`config.mk`:
```
export PLATFORM = ihp-sg13g2
export DESIGN_NAME = csa_accum_sequencer
export DESIGN_NICKNAME = d
export VERILOG_FILES = /design/src/rtl/csa_accum_sequencer.sv
export SDC_FILE = /design/constraint.sdc
export NUM_CORES = 1
export LEC_CHECK = 0
export BUFFER_PORTS_ARGS = -buffer_cell sg13g2_buf_2
export CAP_MARGIN = 20
export CELL_PAD_IN_SITES_DETAIL_PLACEMENT = 2
export CELL_PAD_IN_SITES_GLOBAL_PLACEMENT = 2
export CORE_MARGIN = 20
export CORE_UTILIZATION = 35
export CTS_BUF_LIST = sg13g2_buf_8
export CTS_CLUSTER_SIZE = 8
export DETAILED_ROUTE_END_ITERATION = 8
export PLACE_DENSITY_LB_ADDON = 0.3
export SLEW_MARGIN = 20
export SYNTH_ARGS = -nofsm -noshare
export SYNTH_HDL_FRONTEND = slang
export SYNTH_SLANG_ARGS = --single-unit
```
`constraint.sdc`:
```
create_clock -name clk -period 1.8 [get_ports clk]
set_clock_uncertainty 0.1 [all_clocks]
set_input_delay 0.27 -clock clk [delete_from_list [all_inputs] [get_ports clk]]
set_output_delay 0.27 -clock clk [all_outputs]
set_load 0.1 [all_outputs]
```
`src/rtl/csa_accum_sequencer.sv`:
```
// Streaming multi-operand accumulator: one 3:2 carry-save stage per accepted beat, one final CPA.
// Optional CSA_SEQ_OPCOUNT_EN adds out_count (operands in the delivered transaction).
module csa_accum_sequencer #(
    parameter int  WIDTH   = 32,
    parameter int  MAX_OPS = 16,
    localparam int CW      = $clog2(MAX_OPS + 1)
) (
    input  logic             clk,
    input  logic             rst_n,
    input  logic             in_valid,
    output logic             in_ready,
    input  logic [WIDTH-1:0] in_data,
    input  logic             in_last,
    output logic             out_valid,
    input  logic             out_ready,
    output logic [WIDTH-1:0] out_data,
    output logic             out_trunc,
    output logic             busy
`ifdef CSA_SEQ_OPCOUNT_EN
    ,
    output logic [CW-1:0]    out_count
`endif
);

    typedef enum logic [1:0] {IDLE, ACCUM, RESOLVE, DONE} state_t;

    state_t           state, state_next;
    logic [WIDTH-1:0] sum, carry, maj;
    logic [CW-1:0]    count, count_inc;
    logic             trunc, beat, at_cap;

    assign beat      = in_valid && in_ready;
    assign count_inc = count + CW'(1);
    assign at_cap    = (count_inc == CW'(MAX_OPS));
    assign maj       = (sum & carry) | (sum & in_data) | (carry & in_data);
    assign busy      = (state != IDLE);

    // in_ready depends on state only, so out_ready never reaches it combinationally
    always_comb begin
        state_next = state;
        in_ready   = 1'b0;
        case (state)
            IDLE: begin
                in_ready = 1'b1;
                if (in_valid) state_next = in_last ? RESOLVE : ACCUM;
            end
            ACCUM: begin
                in_ready = 1'b1;
                if (in_valid && (in_last || at_cap)) state_next = RESOLVE;
            end
            RESOLVE: state_next = DONE;
            DONE:    if (out_ready) state_next = IDLE;
            default: state_next = IDLE;
        endcase
    end

    always_ff @(posedge clk) begin
        if (!rst_n) begin
            state     <= IDLE;
            sum       <= '0;
            carry     <= '0;
            count     <= '0;
            trunc     <= 1'b0;
            out_data  <= '0;
            out_valid <= 1'b0;
            out_trunc <= 1'b0;
`ifdef CSA_SEQ_OPCOUNT_EN
            out_count <= '0;
`endif
        end else begin
            state <= state_next;
            case (state)
                IDLE: if (beat) begin
                    sum   <= in_data;
                    carry <= '0;
                    count <= CW'(1);
                end
                ACCUM: if (beat) begin
                    // carry MSB falls off the shift: arithmetic is mod 2^WIDTH
                    sum   <= sum ^ carry ^ in_data;
                    carry <= {maj[WIDTH-2:0], 1'b0};
                    count <= count_inc;
                    if (at_cap && !in_last) trunc <= 1'b1;
                end
                RESOLVE: begin
                    out_data  <= sum + carry;
                    out_trunc <= trunc;
                    out_valid <= 1'b1;
`ifdef CSA_SEQ_OPCOUNT_EN
                    out_count <= count;
`endif
                end
                DONE: if (out_ready) begin
                    out_valid <= 1'b0;
                    trunc     <= 1'b0;
                    count     <= '0;
                end
                default: ;
            endcase
        end
    end

endmodule

```
`ihp-sg13g2_excerpts/config.mk`:
```
# Some lines of ihp-sg13g2/config.mk
# A value set with ?= is a default, which the design's own settings replace.
export DONT_USE_CELLS += \
sg13g2_lgcp_1 \
sg13g2_sighold \
sg13g2_slgcp_1 \
sg13g2_dfrbp_2
export IO_PLACER_V ?= Metal2
export IO_PLACER_H ?= Metal3
export CORE_MARGIN ?= 17.5
export PLACE_DENSITY ?= 0.65
export MIN_ROUTING_LAYER    ?= Metal2
export MAX_ROUTING_LAYER    ?= Metal5
```
`ihp-sg13g2_excerpts/tech.lef`:
```
# Some lines of ihp-sg13g2/lef/sg13g2_tech.lef
LAYER Metal2
  TYPE ROUTING ;
  DIRECTION VERTICAL ;
  PITCH 0.48 ;
  WIDTH 0.20 ;
END Metal2
LAYER Metal3
  TYPE ROUTING ;
  DIRECTION HORIZONTAL ;
  PITCH 0.42 ;
  WIDTH 0.20 ;
END Metal3
LAYER Metal4
  TYPE ROUTING ;
  DIRECTION VERTICAL ;
  PITCH 0.48 ;
  WIDTH 0.20 ;
END Metal4
LAYER Metal5
  TYPE ROUTING ;
  DIRECTION HORIZONTAL ;
  PITCH 0.42 ;
  WIDTH 0.20 ;
END Metal5
# Some lines of ihp-sg13g2/lef/sg13g2_stdcell.lef
SITE CoreSite
  CLASS CORE ;
  SIZE 0.48 BY 3.78 ;
END CoreSite
```
`ihp-sg13g2_excerpts/setRC.tcl`:
```
# Some lines of ihp-sg13g2/setRC.tcl
# kohm/um and pF/um, for estimates until the routed wires are extracted.
set_layer_rc -layer Metal2 -resistance 2.53519E-03 -capacitance 1.69121E-04
set_layer_rc -layer Metal3 -resistance 1.54329E-03 -capacitance 1.82832E-04
set_layer_rc -layer Metal4 -resistance 6.31424E-04 -capacitance 1.66454E-04
set_layer_rc -layer Metal5 -resistance 6.84051E-04 -capacitance 8.57431E-05
set_wire_rc -signal -resistance 2.07259E-03 -capacitance 1.73072E-04
set_wire_rc -clock -resistance 2.48603E-03 -capacitance 1.44812E-04
```
`ihp-sg13g2_excerpts/cells.lib`:
```
/* Excerpt of the cell library that the flow read, with its values unchanged. Cells: for some kinds
   of gate, the type with the most instances after synthesis (run 1). Some cells of the worst setup
   path after synthesis (run 1) are included. Some of that path's arcs have their delay table, with
   only the index points near the path's slews and loads. Of an arc's conditions, only those that
   set its delay on the path are kept. Everything else is left out. */
/* ihp-sg13g2/lib/sg13g2_stdcell_typ_1p20V_25C.lib */
library (sg13g2_stdcell_typ_1p20V_25C) {
  delay_model : table_lookup;
  capacitive_load_unit (1,pf);
  leakage_power_unit : "1pW";
  time_unit : "1ns";
  voltage_unit : "1V";
  input_threshold_pct_fall : 50;
  input_threshold_pct_rise : 50;
  nom_temperature : 25;
  nom_voltage : 1.2;
  output_threshold_pct_fall : 50;
  output_threshold_pct_rise : 50;
  slew_lower_threshold_pct_fall : 20;
  slew_lower_threshold_pct_rise : 20;
  slew_upper_threshold_pct_fall : 80;
  slew_upper_threshold_pct_rise : 80;
  operating_conditions (sg13g2_stdcell_typ_1p20V_25C) {
    process : 1;
    temperature : 25;
    voltage : 1.2;
  }
  lu_table_template (TIMING_DELAY_7x7ds1) {
    variable_1 : input_net_transition;
    variable_2 : total_output_net_capacitance;
  }
  cell (sg13g2_a21oi_1) {
    area : 9.072;
    cell_leakage_power : 114.477;
    pin (Y) {
      direction : "output";
      function : "!((A1*A2)+B1)";
    }
    pin (A1) {
      direction : "input";
      capacitance : 0.00301392;
    }
    pin (A2) {
      direction : "input";
      capacitance : 0.00304949;
    }
    pin (B1) {
      direction : "input";
      capacitance : 0.00287829;
    }
  }
  cell (sg13g2_a22oi_1) {
    area : 10.8486;
    pin (Y) {
      direction : "output";
      function : "!((A1*A2)+(B1*B2))";
      timing () {
        related_pin : "B2";
        timing_sense : negative_unate;
        timing_type : combinational;
        when : "(A1 * !A2)";
        cell_rise (TIMING_DELAY_7x7ds1) {
          index_1 ("0.0186, 0.0966");
          index_2 ("0.001, 0.0234");
          values ( \
            "0.0488768, 0.181292", \
            "0.0767183, 0.216653" \
          );
        }
      }
    }
    pin (A1) {
      direction : "input";
      capacitance : 0.00310361;
    }
    pin (A2) {
      direction : "input";
      capacitance : 0.00309569;
    }
    pin (B1) {
      direction : "input";
      capacitance : 0.00303787;
    }
    pin (B2) {
      direction : "input";
      capacitance : 0.00301539;
    }
  }
  cell (sg13g2_buf_4) {
    area : 14.5152;
    pin (X) {
      direction : "output";
      function : "A";
      timing () {
        related_pin : "A";
        timing_sense : positive_unate;
        timing_type : combinational;
        cell_rise (TIMING_DELAY_7x7ds1) {
          index_1 ("0.0186, 0.0966");
          index_2 ("0.001, 0.0936");
          values ( \
            "0.0708627, 0.146472", \
            "0.112562, 0.189354" \
          );
        }
      }
    }
    pin (A) {
      direction : "input";
      capacitance : 0.00370215;
    }
  }
  cell (sg13g2_dfrbpq_1) {
    area : 48.9888;
    cell_leakage_power : 510.516;
    pin (Q) {
      direction : "output";
      function : "IQ";
      timing () {
        related_pin : "CLK";
        timing_sense : non_unate;
        timing_type : rising_edge;
        cell_rise (TIMING_DELAY_7x7ds1) {
          index_1 ("0.0186, 0.0966, 0.174");
          index_2 ("0.001, 0.0234, 0.039");
          values ( \
            "0.156312, 0.221556, 0.264872", \
            "0.193883, 0.259702, 0.303134", \
            "0.219552, 0.28525, 0.328671" \
          );
        }
      }
    }
    pin (CLK) {
      direction : "input";
      capacitance : 0.00276968;
    }
    pin (D) {
      direction : "input";
      capacitance : 0.00141962;
    }
    pin (RESET_B) {
      direction : "input";
      capacitance : 0.00508666;
    }
    ff (IQ,IQN) {
      clear : "RESET_B'";
      clocked_on : "CLK";
      next_state : "D";
    }
  }
  cell (sg13g2_nand2_1) {
    area : 7.2576;
    cell_leakage_power : 81.2456;
    pin (Y) {
      direction : "output";
      function : "!(A*B)";
    }
    pin (A) {
      direction : "input";
      capacitance : 0.00288593;
    }
    pin (B) {
      direction : "input";
      capacitance : 0.00297812;
    }
  }
  cell (sg13g2_nand3_1) {
    area : 9.072;
    pin (Y) {
      direction : "output";
      function : "!(A*B*C)";
      timing () {
        related_pin : "B";
        timing_sense : negative_unate;
        timing_type : combinational;
        cell_rise (TIMING_DELAY_7x7ds1) {
          index_1 ("0.0186, 0.0966");
          index_2 ("0.001, 0.0234");
          values ( \
            "0.0295372, 0.0930953", \
            "0.057047, 0.136423" \
          );
        }
      }
    }
    pin (A) {
      direction : "input";
      capacitance : 0.00287977;
    }
    pin (B) {
      direction : "input";
      capacitance : 0.00300949;
    }
    pin (C) {
      direction : "input";
      capacitance : 0.00297917;
    }
  }
  cell (sg13g2_nor2_1) {
    area : 7.2576;
    cell_leakage_power : 82.9235;
    pin (Y) {
      direction : "output";
      function : "!(A+B)";
    }
    pin (A) {
      direction : "input";
      capacitance : 0.00304068;
    }
    pin (B) {
      direction : "input";
      capacitance : 0.00291906;
    }
  }
  cell (sg13g2_o21ai_1) {
    area : 9.072;
    pin (Y) {
      direction : "output";
      function : "!((A1+A2)*B1)";
      timing () {
        related_pin : "A1";
        timing_sense : negative_unate;
        timing_type : combinational;
        cell_fall (TIMING_DELAY_7x7ds1) {
          index_1 ("0.0186, 0.0966");
          index_2 ("0.001, 0.0234");
          values ( \
            "0.0463427, 0.141384", \
            "0.0732122, 0.176555" \
          );
        }
      }
    }
    pin (A1) {
      direction : "input";
      capacitance : 0.00337155;
    }
    pin (A2) {
      direction : "input";
      capacitance : 0.0033406;
    }
    pin (B1) {
      direction : "input";
      capacitance : 0.00320963;
    }
  }
  cell (sg13g2_or4_1) {
    area : 14.5152;
    pin (X) {
      direction : "output";
      function : "(A+B+C+D)";
      timing () {
        related_pin : "A";
        timing_sense : positive_unate;
        timing_type : combinational;
        cell_fall (TIMING_DELAY_7x7ds1) {
          index_1 ("0.0186, 0.0966");
          index_2 ("0.001, 0.0234");
          values ( \
            "0.186325, 0.273292", \
            "0.21251, 0.299456" \
          );
        }
      }
    }
    pin (A) {
      direction : "input";
      capacitance : 0.00258785;
    }
    pin (B) {
      direction : "input";
      capacitance : 0.00249715;
    }
    pin (C) {
      direction : "input";
      capacitance : 0.00246439;
    }
    pin (D) {
      direction : "input";
      capacitance : 0.00238229;
    }
  }
  cell (sg13g2_xnor2_1) {
    area : 14.5152;
    pin (Y) {
      direction : "output";
      function : "!(A^B)";
      timing () {
        related_pin : "A";
        timing_sense : non_unate;
        timing_type : combinational;
        cell_rise (TIMING_DELAY_7x7ds1) {
          index_1 ("0.0186, 0.0966");
          index_2 ("0.001, 0.0234");
          values ( \
            "0.0543961, 0.186415", \
            "0.0819378, 0.218583" \
          );
        }
      }
    }
    pin (A) {
      direction : "input";
      capacitance : 0.00562179;
    }
    pin (B) {
      direction : "input";
      capacitance : 0.00508831;
    }
  }
}
```
# --- The excerpt's cells in the synthesized netlist (run 1) ---
synth_cell_usage:
  columns: ["lib_cell", "n", "area_um2"]
  rows:
  - ["a21oi_1", 165, 1496.9]
  - ["nor2_1", 128, 929.0]
  - ["nand2_1", 106, 769.3]
  - ["dfrbpq_1", 105, 5143.8]
  - ["o21ai_1", 89, 807.4]
  - ["xnor2_1", 29, 420.9]
  - ["nand3_1", 23, 208.7]
  - ["a22oi_1", 16, 173.6]
  - ["buf_4", 15, 217.7]
  - ["or4_1", 3, 43.5]
  - ["other types (22)", 410, 4194.9]
  - ["all cells", 1089, 14405.7]

# --- Worst setup path after synthesis (run 1), arc by arc ---
# OpenSTA, ideal clock, no wires.
synth_path_start:
  kind: "reg-to-reg"
  launch_clk_at_ns: 0.0000
synth_arcs:
  columns: ["lib_cell", "pins", "edge_in_out", "in_slew_ns", "load_cap_pF", "arc_delay_ns", "t_out_ns"]
  rows:
  - ["dfrbpq_1", "CLK to Q", "rise to rise", 0.0000, 0.0087, 0.1698, 0.1698]
  - ["buf_8", "A to X", "rise to rise", 0.0467, 0.0272, 0.0798, 0.2496]
  - ["xnor2_1", "A to Y", "rise to rise", 0.0282, 0.0141, 0.1354, 0.3850]
  - ["or4_1", "A to X", "rise to rise", 0.1454, 0.0031, 0.1360, 0.5210]
  - ["nand3_1", "C to Y", "rise to fall", 0.0301, 0.0036, 0.0764, 0.5974]
  - ["buf_4", "A to X", "fall to fall", 0.0586, 0.0159, 0.0921, 0.6894]
  - ["o21ai_1", "A1 to Y", "fall to rise", 0.0286, 0.0057, 0.1033, 0.7928]
  - ["and3_1", "C to X", "rise to rise", 0.0931, 0.0039, 0.1404, 0.9332]
  - ["buf_4", "A to X", "rise to rise", 0.0364, 0.0160, 0.0927, 1.0259]
  - ["o21ai_1", "A1 to Y", "rise to fall", 0.0341, 0.0052, 0.0698, 1.0956]
  - ["a22oi_1", "B2 to Y", "fall to rise", 0.0517, 0.0155, 0.1486, 1.2442]
  - ["a221oi_1", "C1 to Y", "rise to fall", 0.1682, 0.0058, 0.0829, 1.3271]
  - ["or4_1", "A to X", "fall to fall", 0.0826, 0.0029, 0.2152, 1.5424]
  - ["nand3_1", "B to Y", "fall to rise", 0.0418, 0.0014, 0.0390, 1.5813]
synth_path_end:
  arrival_ns: 1.5813
  t_required_ns: 1.5782
  slack_ns: -0.0032

==> results by group, run 1 <==
Setup path
  – Max FO, Critical Path: 3
  – Critical path buffers and inverters: 4
  – Crit Path Category: flip-flop to flip-flop
  – Arrival time at the worst endpoint: 2.06 ns
  – Worst r2r dst: out_data[15]
  – CP max stage cell: dfrbpq_2
  – Worst r2r src: sum[4]
  – Reg2reg path depth: 14
  – Worst path most repeated cell: buf_2
  – Register-to-Register Setup Slack: -0.24 ns
  – Critical Path Sink Type: flip-flop
  – CP Launch Type: flip-flop
  – Critical path's top delay family: compound AO/OA/AOI/OAI gates
  – Critical path, cell by cell: a22oi_1 > or4_1 > nand3_1 > buf_2 > o21ai_1 > buf_2 > nand3_1 > a221oi_1 > buf_2 > buf_1 > nor2_1 > xor2_1 > nand2_1 > a21oi_1
  – Slowest cell delay on critical path: 0.21 ns
  – Req. time, crit path: 1.81 ns
  – CP Launch Point: sum[4]

Synth
  – Synth Instances: 1089
  – Ys Warns: 1
  – Syn_area_per_cell: 13.23 sq um
  – Yosys reg bits: 105
  – Synth Flop Type: dfrbpq_1
  – Synthesized area: 14410 sq um
  – Netlist cell types: 32
  – Sequential area share after synthesis: 35.71%

Routing
  – DR pass1 iterations: 5
  – DRT Metal2 WL: 23850 um
  – DR top layer: Metal5
  – Vias/cell: 6.054
  – Initial DRC count: 472
  – WL Metal3: 15900 um
  – # DRC: 0
  – WL final: 41120 um
  – Metal4 routed WL: 1365 um
  – Routed length per placed instance: 29.44 um
  – Via Count: 8457
  – Post-DRT Antenna Nets: 0

Final layout
  – Ant diodes: 0
  – Share of cells above drive strength 1: 13.17%
  – Synth-to-Final Area Change: 18.05%
  – Post-route cell area: 17010 sq um
  – Fillers: 2803
  – Final net count: 1429

Global route
  – Initial antenna violation count: 0
  – GRT overflow: 0
  – First-pass GRT wire length: 62140 um
  – Vias in the first global route: 8861
  – GRT Overall Usage: 9.082%
  – Largest net degree at the start of global routing: 17

Die
  – Die X-Extent: 242.9 um
  – Tapcells: 0
  – Site Rows: 52
  – DIE HEIGHT: 242.9 um
  – # IOs: 73
  – Initial Util: 36.18%
  – Die area: 58990 sq um
  – Core area: 39820 sq um

Placement
  – Placed Instance Area: 15810 sq um
  – Port-buffer cells: 72
  – Final GP Congestion: 0.4835
  – Hpwl dp: 28550 um

Power
  – Cell leakage power: 1455 nW
  – VDD IR max: 0.007751 V
  – Pwr dens: 351.5 nW/um^2
  – Pwr Total: 0.005977 W

Timing
  – Setup WS post-layout: -0.2433 ns
  – Max-fanout violation count: 1
  – Fin. Hold Viols: 0
  – # setup viols final: 21
  – Slew @ Worst Pin: 0.4355 ns
  – RSZ-0062 raised after global routing: yes
  – Max Slew Vio Count: 0
  – Final Cycle Share: 113.5%
  – Max-slew headroom: 82.63%
  – Tmin final: 2.043 ns
  – Worst hold slack: 0.1474 ns
  – Max Freq: 489.4 MHz

Clock network
  – Clock sink count: 105
  – Total CTS buffers: 17
  – Root buffer cell: buf_8
  – Worst-path clk slew: 0.04 ns
  – CTS tree: done
  – Clock insertion delay at the later pin of the skew report: 0.24 ns
  – H-tree depth: 4
  – Clock Tree Buf Depth: 2

Status
  – Failing checks: max-fanout violations, negative setup slack
  – Run status: complete, but fails checks

Worst hold path
  – Worst hold path class: input port to flip-flop
  – Hold Crit Endpoint: out_data[30]
  – Hold Path Cell Cnt: 3
  – Worst hold start: rst_n

Job
  – MaxCap Viol Count: 0
## worst reg2reg max path: cells and delay by family, from the launching register on
family	cells	stage delay, ns
AOI/OAI and AO/OA	4	0.54
xor gates and xnor gates	1	0.10
buffers and inverters	4	0.48
DFF	1	0.21
and+or+nand+nor	5	0.49
## through the flow
step | util (%) | worst slack (ns) | instances | setup TNS, ns
floorplan | - | 0.0005469 | 1193 | 0
global placement | 39.71 | -0.0006711 | 1303 | -0.0006711
detailed placement | 39.71 | -0.1324 | 1303 | -1.006
CTS | 41.96 | -0.04125 | 1381 | -0.2701
global route | 42.71 | -0.3530 | 1397 | -5.481
finish | 42.71 | -0.2433 | 1397 | -2.991
## layer usage
metal   up-vias  track usage (%)
Metal5        -                0
Metal4        2           0.2370
Metal3      171            12.68
Metal2     3958            24.77
Metal1     4326                -
## synthesized netlist by cell type, types with 23 or more instances
cell type	number	area share [%]
a21oi_1	165	10
xnor2_1	29	2.9
nand3_1	23	1.4
nor2b_1	42	2.6
nor3_1	49	3.1
nand2_1	106	5.3
inv_1	32	1.2
buf_1	101	5.1
o21ai_1	89	5.6
dfrbpq_1	105	36
xor2_1	24	2.4
nor2_1	128	6.4
a221oi_1	60	6.0
## cells by family after synthesis
group / after synthesis / share of synthesized area [%]
compound gates: 336 / 23.78
xor+xnor: 53 / 5.340
buf+inv: 173 / 10.64
flops: 105 / 35.71
mux: 2 / 0.2519
other cells: 1 / 0.05038
simple gates: 419 / 24.23
## layout by cell type, fill, tap and decap left out, drive strengths merged
cell / count
buf: 338
a21oi: 165
nor2: 128
nand2: 106
tiehi: 105
dfrbpq: 105
o21ai: 89
a221oi: 60
nor3: 49
nor2b: 42
inv: 39
xnor2: 29
xor2: 24
nand3: 23
and2: 22
or2: 16
a22oi: 16
nand4: 6
or3: 6
a21o: 6
nor4: 6
and3: 6
nand2b: 4
or4: 3
mux2: 2
and4: 1
nand3b: 1
## cell type report
cell class | instances | area [sq um] | share of cell area [%]
Multi-Input combinational cell | 810 | 7865 | 46.25
Tie cell | 105 | 762.0 | 4.481
Inverter | 32 | 174.2 | 1.024
Clock inverter | 7 | 38.10 | 0.2240
Clock buffer | 17 | 401.0 | 2.358
Timing Repair Buffer | 321 | 2586 | 15.20
Sequential cell | 105 | 5180 | 30.46
## state kept, by name, indices dropped and copies added, names as in the netlist
register and flops:
out_data 32, sum 32, carry 31, count 5
state 2, out_trunc 1, out_valid 1, trunc 1
## how the worst max path moves through the flow
stage                        end  cells past startpoint
floorplan           out_data[31]                     13
global placement    out_data[27]                     12
detailed placement  out_data[16]                     12
CTS                 out_data[16]                     13
global route        out_data[15]                     14
finish              out_data[15]                     14
## power by group
group / switching, W / internal [W]
clock: 0.000663 / 0.000703
sequential: 0.0000921 / 0.00333
combinational: 0.000801 / 0.000390
total: 0.00156 / 0.00442
## timing repair
action | CTS | global route
setup buffers | 54 | 24
pin swaps | 33 | 52
endpoints found under the setup margin | 17 | 22
hold buffers | 0 | 0
endpoints found under the hold margin | 0 | 0
gates resized for setup | 24 | 42
(Power assumes the default switching activity.)
==> run 2: changes to the inputs <==
--- a/config.mk
+++ b/config.mk
@@ -5,15 +5,15 @@
 export SDC_FILE = /design/constraint.sdc
 export NUM_CORES = 1
 export LEC_CHECK = 0
-export BUFFER_PORTS_ARGS = -buffer_cell sg13g2_buf_2
 export CAP_MARGIN = 20
 export CELL_PAD_IN_SITES_DETAIL_PLACEMENT = 2
 export CELL_PAD_IN_SITES_GLOBAL_PLACEMENT = 2
 export CORE_MARGIN = 20
-export CORE_UTILIZATION = 35
+export CORE_UTILIZATION = 37
 export CTS_BUF_LIST = sg13g2_buf_8
 export CTS_CLUSTER_SIZE = 8
 export DETAILED_ROUTE_END_ITERATION = 8
+export DONT_BUFFER_PORTS = 1
 export PLACE_DENSITY_LB_ADDON = 0.3
 export SLEW_MARGIN = 20
 export SYNTH_ARGS = -nofsm -noshare
==> results by group, run 2 (synthesis gave the netlist of run 1 again) <==
Status
  – Run status: complete, but fails checks (unchanged)
  – Failing checks: max-fanout violations, negative setup slack (unchanged)

Clock network
  – Total CTS buffers: 17 (unchanged)
  – Root buffer cell: buf_8 (unchanged)
  – Worst-path clk slew: 0.04 ns (about the same)
  – H-tree depth: 4 (unchanged)
  – Hold_buf cts: 0 (unchanged)
  – CTS tree: done (unchanged)
  – Clock Tree Buf Depth: 2 (unchanged)
  – Clock insertion delay at the later pin of the skew report: 0.24 ns (about the same)
  – Clock sink count: 105 (unchanged)

Setup path
  – Worst r2r src: carry[6] (was sum[4])
  – Arrival time at the worst endpoint: 2.08 ns (was 2.06 ns)
  – Worst r2r dst: out_data[20] (was out_data[15])
  – Max FO, Critical Path: 4 (was 3)
  – CP Launch Type: flip-flop (unchanged)
  – Critical path, cell by cell: xnor2_1 > buf_1 > or4_1 > nand3_1 > buf_1 > o21ai_1 > buf_1 > buf_1 > nand3_1 > and3_2 > buf_1 > mux2_1 > a21oi_2 > nor3_2 > nor2_1 (was a22oi_1 > or4_1 > nand3_1 > buf_2 > o21ai_1 > buf_2 > nand3_1 > a221oi_1 > buf_2 > buf_1 > nor2_1 > xor2_1 > nand2_1 > a21oi_1)
  – Register-to-Register Setup Slack: -0.26 ns (was -0.24 ns)
  – Critical path's top delay family: simple AND/OR/NAND/NOR gates (was compound AO/OA/AOI/OAI gates)
  – Slowest cell delay on critical path: 0.20 ns (was 0.21 ns)
  – CP max stage cell: dfrbpq_2 (unchanged)
  – CP Launch Point: carry[6] (was sum[4])
  – Critical Path Sink Type: flip-flop (unchanged)
  – Crit Path Category: flip-flop to flip-flop (unchanged)
  – Req. time, crit path: 1.83 ns (was 1.81 ns)
  – Reg2reg path depth: 15 (was 14)
  – Critical path buffers and inverters: 5 (was 4)
  – Worst path most repeated cell: buf_1 (was buf_2)

Final layout
  – Final net count: 1367 (was 1429)
  – Post-route cell area: 16370 sq um (was 17010 sq um)
  – Multi-input gate area: 7853 sq um (was 7865 sq um)
  – Synth-to-Final Area Change: 13.65% (was 18.05%)
  – Ant diodes: 0 (unchanged)
  – Largest regs: out_data: 32 flops, sum: 32 flops, carry: 31 flops (unchanged)
  – Fillers: 2678 (was 2803)
  – Share of cells above drive strength 1: 7.191% (was 13.17%)
  – Flip-flop and latch area: 5169 sq um (was 5180 sq um)
  – Commonest non-fill, non-tap cell in the layout: buf_1 (unchanged)
  – Most frequent cells in the layout: buf_1 (225), a21oi_1 (153), nor2_1 (124) (was buf_1 (207), a21oi_1 (158), nor2_1 (125))
  – Util after Layout: 43.16% (was 42.71%)

Power
  – Cell leakage power: 1367 nW (was 1455 nW)
  – Pwr dens: 359.9 nW/um^2 (was 351.5 nW/um^2)
  – P_sw: 0.001510 W (was 0.001556 W)
  – Combinational share of power: 16.7% (was 19.9%)
  – Clk pwr share: 23.2% (was 22.9%)
  – P_int: 0.004381 W (was 0.004419 W)
  – Net Sw Frac: 25.62% (was 26.04%)
  – Seq pwr share: 60.1% (was 57.2%)
  – VDD IR max: 0.005525 V (was 0.007751 V)

Worst hold path
  – Worst hold start: rst_n (unchanged)
  – Hold Crit Endpoint: out_data[19] (was out_data[30])
  – Hold Path Cell Cnt: 1 (was 3)
  – Worst hold path class: input port to flip-flop (unchanged)

Global route
  – GRT overflow: 0 (unchanged)
  – GRT Overall Usage: 9.638% (was 9.082%)
  – Vias in the first global route: 8641 (was 8861)
  – Initial antenna violation count: 0 (unchanged)
  – First-pass GRT wire length: 62510 um (was 62140 um)
  – Largest net degree at the start of global routing: 17 (unchanged)

Routing
  – DR pass1 iterations: 4 (was 5)
  – Metal4 routed WL: 846 um (was 1365 um)
  – DRT Metal2 WL: 23950 um (was 23850 um)
  – Via Count: 8284 (was 8457)
  – Vias/cell: 6.205 (was 6.054)
  – Routed length per placed instance: 30.44 um (was 29.44 um)
  – Initial DRC count: 499 (was 472)
  – Post-DRT Antenna Nets: 0 (unchanged)
  – WL final: 40640 um (was 41120 um)
  – WL Metal3: 15850 um (was 15900 um)
  – # DRC: 0 (unchanged)

Timing
  – Max Slew Vio Count: 0 (unchanged)
  – Slew @ Worst Pin: 0.4853 ns (was 0.4355 ns)
  – Setup WS post-layout: -0.2586 ns (was -0.2433 ns)
  – Max Freq: 485.8 MHz (was 489.4 MHz)
  – Final Cycle Share: 114.4% (was 113.5%)
  – RSZ-0062 raised after global routing: yes (unchanged)
  – Total negative slack: -3.166 ns (was -2.991 ns)
  – Max-slew headroom: 80.65% (was 82.63%)
  – Max-fanout violation count: 1 (unchanged)
  – # setup viols final: 21 (unchanged)
  – Fin. Hold Viols: 0 (unchanged)
  – Tmin final: 2.059 ns (was 2.043 ns)

Die
  – Die area: 56320 sq um (was 58990 sq um)
  – Site Rows: 51 (was 52)
  – Die X-Extent: 237.3 um (was 242.9 um)
  – Initial Util: 37.97% (was 36.18%)
  – Core area: 37940 sq um (was 39820 sq um)
  – # IOs: 73 (unchanged)
  – Tapcells: 0 (unchanged)
  – DIE HEIGHT: 237.3 um (was 242.9 um)

Placement
  – Dpl ws: -0.1148 ns (was -0.1324 ns)
  – Port-buffer cells: 0 (was 72)
  – Placed Instance Area: 15180 sq um (was 15810 sq um)
  – Final GP Congestion: 0.4805 (was 0.4835)
  – Hpwl dp: 28160 um (was 28550 um)

Job
  – MaxCap Viol Count: 0 (unchanged)
-- run 2: changes by cell type in the layout (fill, tap and decap cells not counted), moves of 2 or more --
cell	delta
buf_2	-79
nand2_2	-2
dfrbpq_2	-6
a21oi_1	-5
nor3_2	-3
dfrbpq_1	+6
buf_1	+18
nand2_1	+2
a21oi_2	+5
nor3_1	+3
-- run 2: per-stage QoR --
stage | power, W | cells | hold slack, ns
floorplan | 0.004219 | 1193 | 0.1617
global placement | 0.004417 | 1237 | 0.1841
detailed placement | 0.004447 | 1237 | 0.1843
CTS | 0.005860 | 1335 | 0.01700
global route | 0.006133 | 1335 | 0.005430
finish | 0.005892 | 1335 | 0.02478
-- run 2: what timing repair did --
action,4_1_cts,5_1_grt
resized for setup,36,27
setup endpoints to repair,17,24
hold endpoints to repair,0,0
setup buffers,74,20
pin swaps,52,44
-- run 2: routing by layer --
layer	global-route usage [%]	vias up	share of wire (%)
Metal3	13.56	142	39
Metal2	26.26	3938	59
Metal4	0.09350	2	2.1
Metal5	0	-	0.0049
Metal1	-	4202	-
-- run 2: cell type report --
type | count | area share [%]
inverter | 32 | 1.064
tie | 105 | 4.654
clock inverter | 7 | 0.2327
timing repair buffer | 259 | 12.07
clock buffer | 17 | 2.449
multi-input combinational | 810 | 47.96
sequential | 105 | 31.57
-- run 2: power by group through the flow --
stage / sequential (W) / clock (W) / combinational, W
after floorplan: 0.00352 / 0 / 0.000697
after global placement: 0.00356 / 0 / 0.000852
after detailed placement: 0.00357 / 0 / 0.000878
after CTS: 0.00354 / 0.00138 / 0.000943
after global routing: 0.00355 / 0.00148 / 0.00110
final: 0.00354 / 0.00137 / 0.000982
-- run 2: worst max-delay path by stage --
stage	endpoint	slack, ns	cells after the start
2_1_floorplan	out_data[31]	0.0005	13
3_3_place_gp	out_data[21]	-0.03	11
3_5_place_dp	out_data[11]	-0.11	12
4_1_cts	out_data[11]	-0.05	12
5_1_grt	out_data[20]	-0.32	15
6_report	out_data[20]	-0.26	15
==> run 3: changes to the inputs <==
--- a/config.mk
+++ b/config.mk
@@ -5,6 +5,7 @@
 export SDC_FILE = /design/constraint.sdc
 export NUM_CORES = 1
 export LEC_CHECK = 0
+export ABC_AREA = 1
 export CAP_MARGIN = 20
 export CELL_PAD_IN_SITES_DETAIL_PLACEMENT = 2
 export CELL_PAD_IN_SITES_GLOBAL_PLACEMENT = 2
==> results by group, run 3 <==
Routing
  – Post-DRT Antenna Nets: 0 (unchanged)
  – DR pass1 iterations: 4 (unchanged)
  – Routed length per placed instance: 28.51 um (was 30.44 um)
  – # DRC: 0 (unchanged)
  – WL Metal3: 12120 um (was 15850 um)
  – WL final: 30450 um (was 40640 um)
  – Via Count: 6094 (was 8284)
  – Vias/cell: 5.706 (was 6.205)
  – Initial DRC count: 263 (was 499)
  – Metal4 routed WL: 804 um (was 846 um)
  – DRT Metal2 WL: 17530 um (was 23950 um)

Setup path
  – CP max stage cell: dfrbpq_2 (unchanged)
  – Worst r2r dst: out_data[29] (was out_data[20])
  – Reg2reg path depth: 30 (was 15)
  – Register-to-Register Setup Slack: -0.53 ns (was -0.26 ns)
  – Arrival time at the worst endpoint: 2.34 ns (was 2.08 ns)
  – Req. time, crit path: 1.81 ns (was 1.83 ns)
  – Worst path most repeated cell: nand2_2 (was buf_1)
  – Worst r2r src: carry[1] (was carry[6])
  – Crit Path Category: flip-flop to flip-flop (unchanged)
  – Max FO, Critical Path: 3 (was 4)
  – Slowest cell delay on critical path: 0.20 ns (about the same)
  – Critical Path Sink Type: flip-flop (unchanged)
  – CP Launch Type: flip-flop (unchanged)

Synth
  – Synth Instances: 806 (was 1089)
  – Syn_area_per_cell: 13.83 sq um (was 13.23 sq um)
  – Cell accounting for the most synthesized area: dfrbpq_1 (unchanged)
  – Yosys reg bits: 105 (unchanged)
  – Most frequent cell after synthesis: nand2_1 (was a21oi_1)
  – Ys Warns: 1 (unchanged)
  – Post-synth top area share: 46.16% (was 35.71%)
  – Synth Flop Type: dfrbpq_1 (unchanged)
  – Netlist cell types: 25 (was 32)
  – Largest cells by area after synthesis: dfrbpq_1 (46%), a21oi_1 (9.6%), nand2_1 (8.5%), o21ai_1 (6.9%), xnor2_1 (6.3%) (was dfrbpq_1 (36%), a21oi_1 (10%), nor2_1 (6.4%), a221oi_1 (6.0%), o21ai_1 (5.6%))
  – Synthesized area: 11140 sq um (was 14410 sq um)
  – Sequential area share after synthesis: 46.16% (was 35.71%)
  – Most frequent cells after synthesis: nand2_1 (131), a21oi_1 (118), dfrbpq_1 (105) (was a21oi_1 (165), nor2_1 (128), nand2_1 (106))

Die
  – Initial Util: 37.81% (was 37.97%)
  – Site Rows: 45 (was 51)
  – Tapcells: 0 (unchanged)
  – Die area: 45600 sq um (was 56320 sq um)
  – Die X-Extent: 213.6 um (was 237.3 um)
  – DIE HEIGHT: 213.6 um (was 237.3 um)
  – Core area: 29470 sq um (was 37940 sq um)
  – # IOs: 73 (unchanged)

Power
  – Seq pwr share: 64.8% (was 60.1%)
  – Combinational share of power: 11.1% (was 16.7%)
  – P_int: 0.004281 W (was 0.004381 W)
  – Cell leakage power: 1026 nW (was 1367 nW)
  – P_sw: 0.001428 W (was 0.001510 W)
  – Clk pwr share: 24.1% (was 23.2%)
  – Pwr dens: 426.0 nW/um^2 (was 359.9 nW/um^2)
  – Net Sw Frac: 25.01% (was 25.62%)
  – Pwr Total: 0.005710 W (was 0.005892 W)
  – VDD IR max: 0.007437 V (was 0.005525 V)

Clock network
  – Clock insertion delay at the later pin of the skew report: 0.24 ns (about the same)
  – Root buffer cell: buf_8 (unchanged)
  – Clock Tree Buf Depth: 2 (unchanged)
  – Hold_buf cts: 0 (unchanged)
  – Clock sink count: 105 (unchanged)
  – Total CTS buffers: 17 (unchanged)
  – H-tree depth: 4 (unchanged)
  – CTS tree: done (unchanged)
  – Worst-path clk slew: 0.04 ns (about the same)

Timing
  – Total negative slack: -6.633 ns (was -3.166 ns)
  – Max-fanout violation count: 1 (unchanged)
  – Setup WS post-layout: -0.5332 ns (was -0.2586 ns)
  – Max Slew Vio Count: 0 (unchanged)
  – Fin. Hold Viols: 0 (unchanged)
  – Worst hold slack: 0.02221 ns (was 0.02478 ns)
  – Max Freq: 428.6 MHz (was 485.8 MHz)
  – Tmin final: 2.333 ns (was 2.059 ns)
  – # setup viols final: 17 (was 21)
  – RSZ-0062 raised after global routing: yes (unchanged)
  – Slew @ Worst Pin: 0.5086 ns (was 0.4853 ns)
  – Max-slew headroom: 79.72% (was 80.65%)
  – Final Cycle Share: 129.6% (was 114.4%)

Worst hold path
  – Hold Path Cell Cnt: 2 (was 1)
  – Worst hold start: rst_n (unchanged)
  – Worst hold path class: input port to flip-flop (unchanged)
  – Hold Crit Endpoint: out_data[14] (was out_data[19])

Global route
  – Vias in the first global route: 6643 (was 8641)
  – First-pass GRT wire length: 47290 um (was 62510 um)
  – Largest net degree at the start of global routing: 68 (was 17)
  – GRT overflow: 0 (unchanged)
  – GRT Overall Usage: 9.114% (was 9.638%)
  – Initial antenna violation count: 0 (unchanged)

Placement
  – Placed cell count: 1000 (was 1237)
  – Final GP Congestion: 0.4860 (was 0.4805)
  – Port-buffer cells: 0 (unchanged)
  – Hpwl dp: 21870 um (was 28160 um)

Final layout
  – Largest regs: out_data: 32 flops, sum: 32 flops, carry: 31 flops (unchanged)
  – Share of cells above drive strength 1: 7.772% (was 7.191%)
  – Commonest non-fill, non-tap cell in the layout: buf_1 (unchanged)
  – Finished Layout Cells: 1068 (was 1335)
  – Synth-to-Final Area Change: 20.29% (was 13.65%)
  – Final net count: 1092 (was 1367)
  – Fillers: 2040 (was 2678)
  – Ant diodes: 0 (unchanged)
  – Most frequent cells in the layout: buf_1 (139), nand2_1 (127), a21oi_1 (117) (was buf_1 (225), a21oi_1 (153), nor2_1 (124))

Status
  – Failing checks: max-fanout violations, negative setup slack (unchanged)
  – Run status: complete, but fails checks (unchanged)

Job
  – MaxCap Viol Count: 0 (unchanged)
[run 3: cell families (layout without fill, tap and decap cells)]
family / after synthesis / in the layout / share of synthesized area (%)
AO/OA/AOI/OAI: 210 / 210 / 17.36
XOR/XNOR: 58 / 58 / 7.555
buffers and inverters: 123 / 281 / 6.578
flip-flops: 105 / 105 / 46.16
other: 1 / 105 / 0.06513
AND/OR/NAND/NOR: 309 / 309 / 22.29
[run 3: worst max-delay path by stage]
| stage | startpoint | endpoint | slack, ns | depth (start not counted) |
|---|---|---|---|---|
| floorplan | sum[1] | out_data[30] | -0.23 | 27 |
| global placement | sum[2] | out_data[30] | -0.36 | 27 |
| detailed placement | sum[3] | out_data[30] | -0.45 | 28 |
| CTS | carry[1] | out_data[30] | -0.40 | 28 |
| global route | carry[1] | out_data[30] | -0.73 | 29 |
| finish | carry[1] | out_data[29] | -0.53 | 30 |
[run 3: through the flow]
| step | util (%) | cell area [sq um] | worst slack (ns) |
|---|---|---|---|
| 2_1_floorplan | - | 11910 | -0.2312 |
| 3_3_place_gp | 42.76 | 12600 | -0.3637 |
| 3_5_place_dp | 42.76 | 12600 | -0.4456 |
| 4_1_cts | 45.18 | 13320 | -0.3968 |
| 5_1_grt | 45.48 | 13400 | -0.7311 |
| 6_report | 45.48 | 13400 | -0.5332 |
[run 3: layout make-up]
type / instances / area, sq um / share of cell area, %
sequential: 105 / 5151 / 38.43
clock inverter: 15 / 81.65 / 0.6091
tie: 105 / 762.0 / 5.685
multi-input combinational: 577 / 5293 / 39.48
inverter: 89 / 488.1 / 3.641
timing repair buffer: 160 / 1228 / 9.164
clock buffer: 17 / 401.0 / 2.991
[run 3: repair_timing]
item,in CTS,in global routing
pin swaps,5,7
setup buffers,29,12
resized for setup,8,16
setup endpoints to repair,15,26
[run 3: critical path: cells and delay by family, from the launching register on]
family	cells	cell delay, ns
buffers and inverters	3	0.31
AO/OA/AOI/OAI	3	0.27
XOR/XNOR	1	0.11
AND/OR/NAND/NOR	23	1.25
flip-flops	1	0.20
[run 3: per-layer routing]
metal / up-vias / share of wire (%) / GRT usage [%]
Metal1: 3100 / - / -
Metal2: 2882 / 58 / 24.71
Metal3: 112 / 40 / 12.97
Metal4: 0 / 2.6 / 0.1567
Metal5: - / 0 / 0
[run 3: power by group through the flow]
stage	clock (W)	sequential, W	combinational (W)
global placement	0	0.00373	0.000565
global route	0.00148	0.00372	0.000713
detailed placement	0	0.00374	0.000601
CTS	0.00139	0.00370	0.000614
floorplan	0	0.00370	0.000406
finish	0.00138	0.00370	0.000634
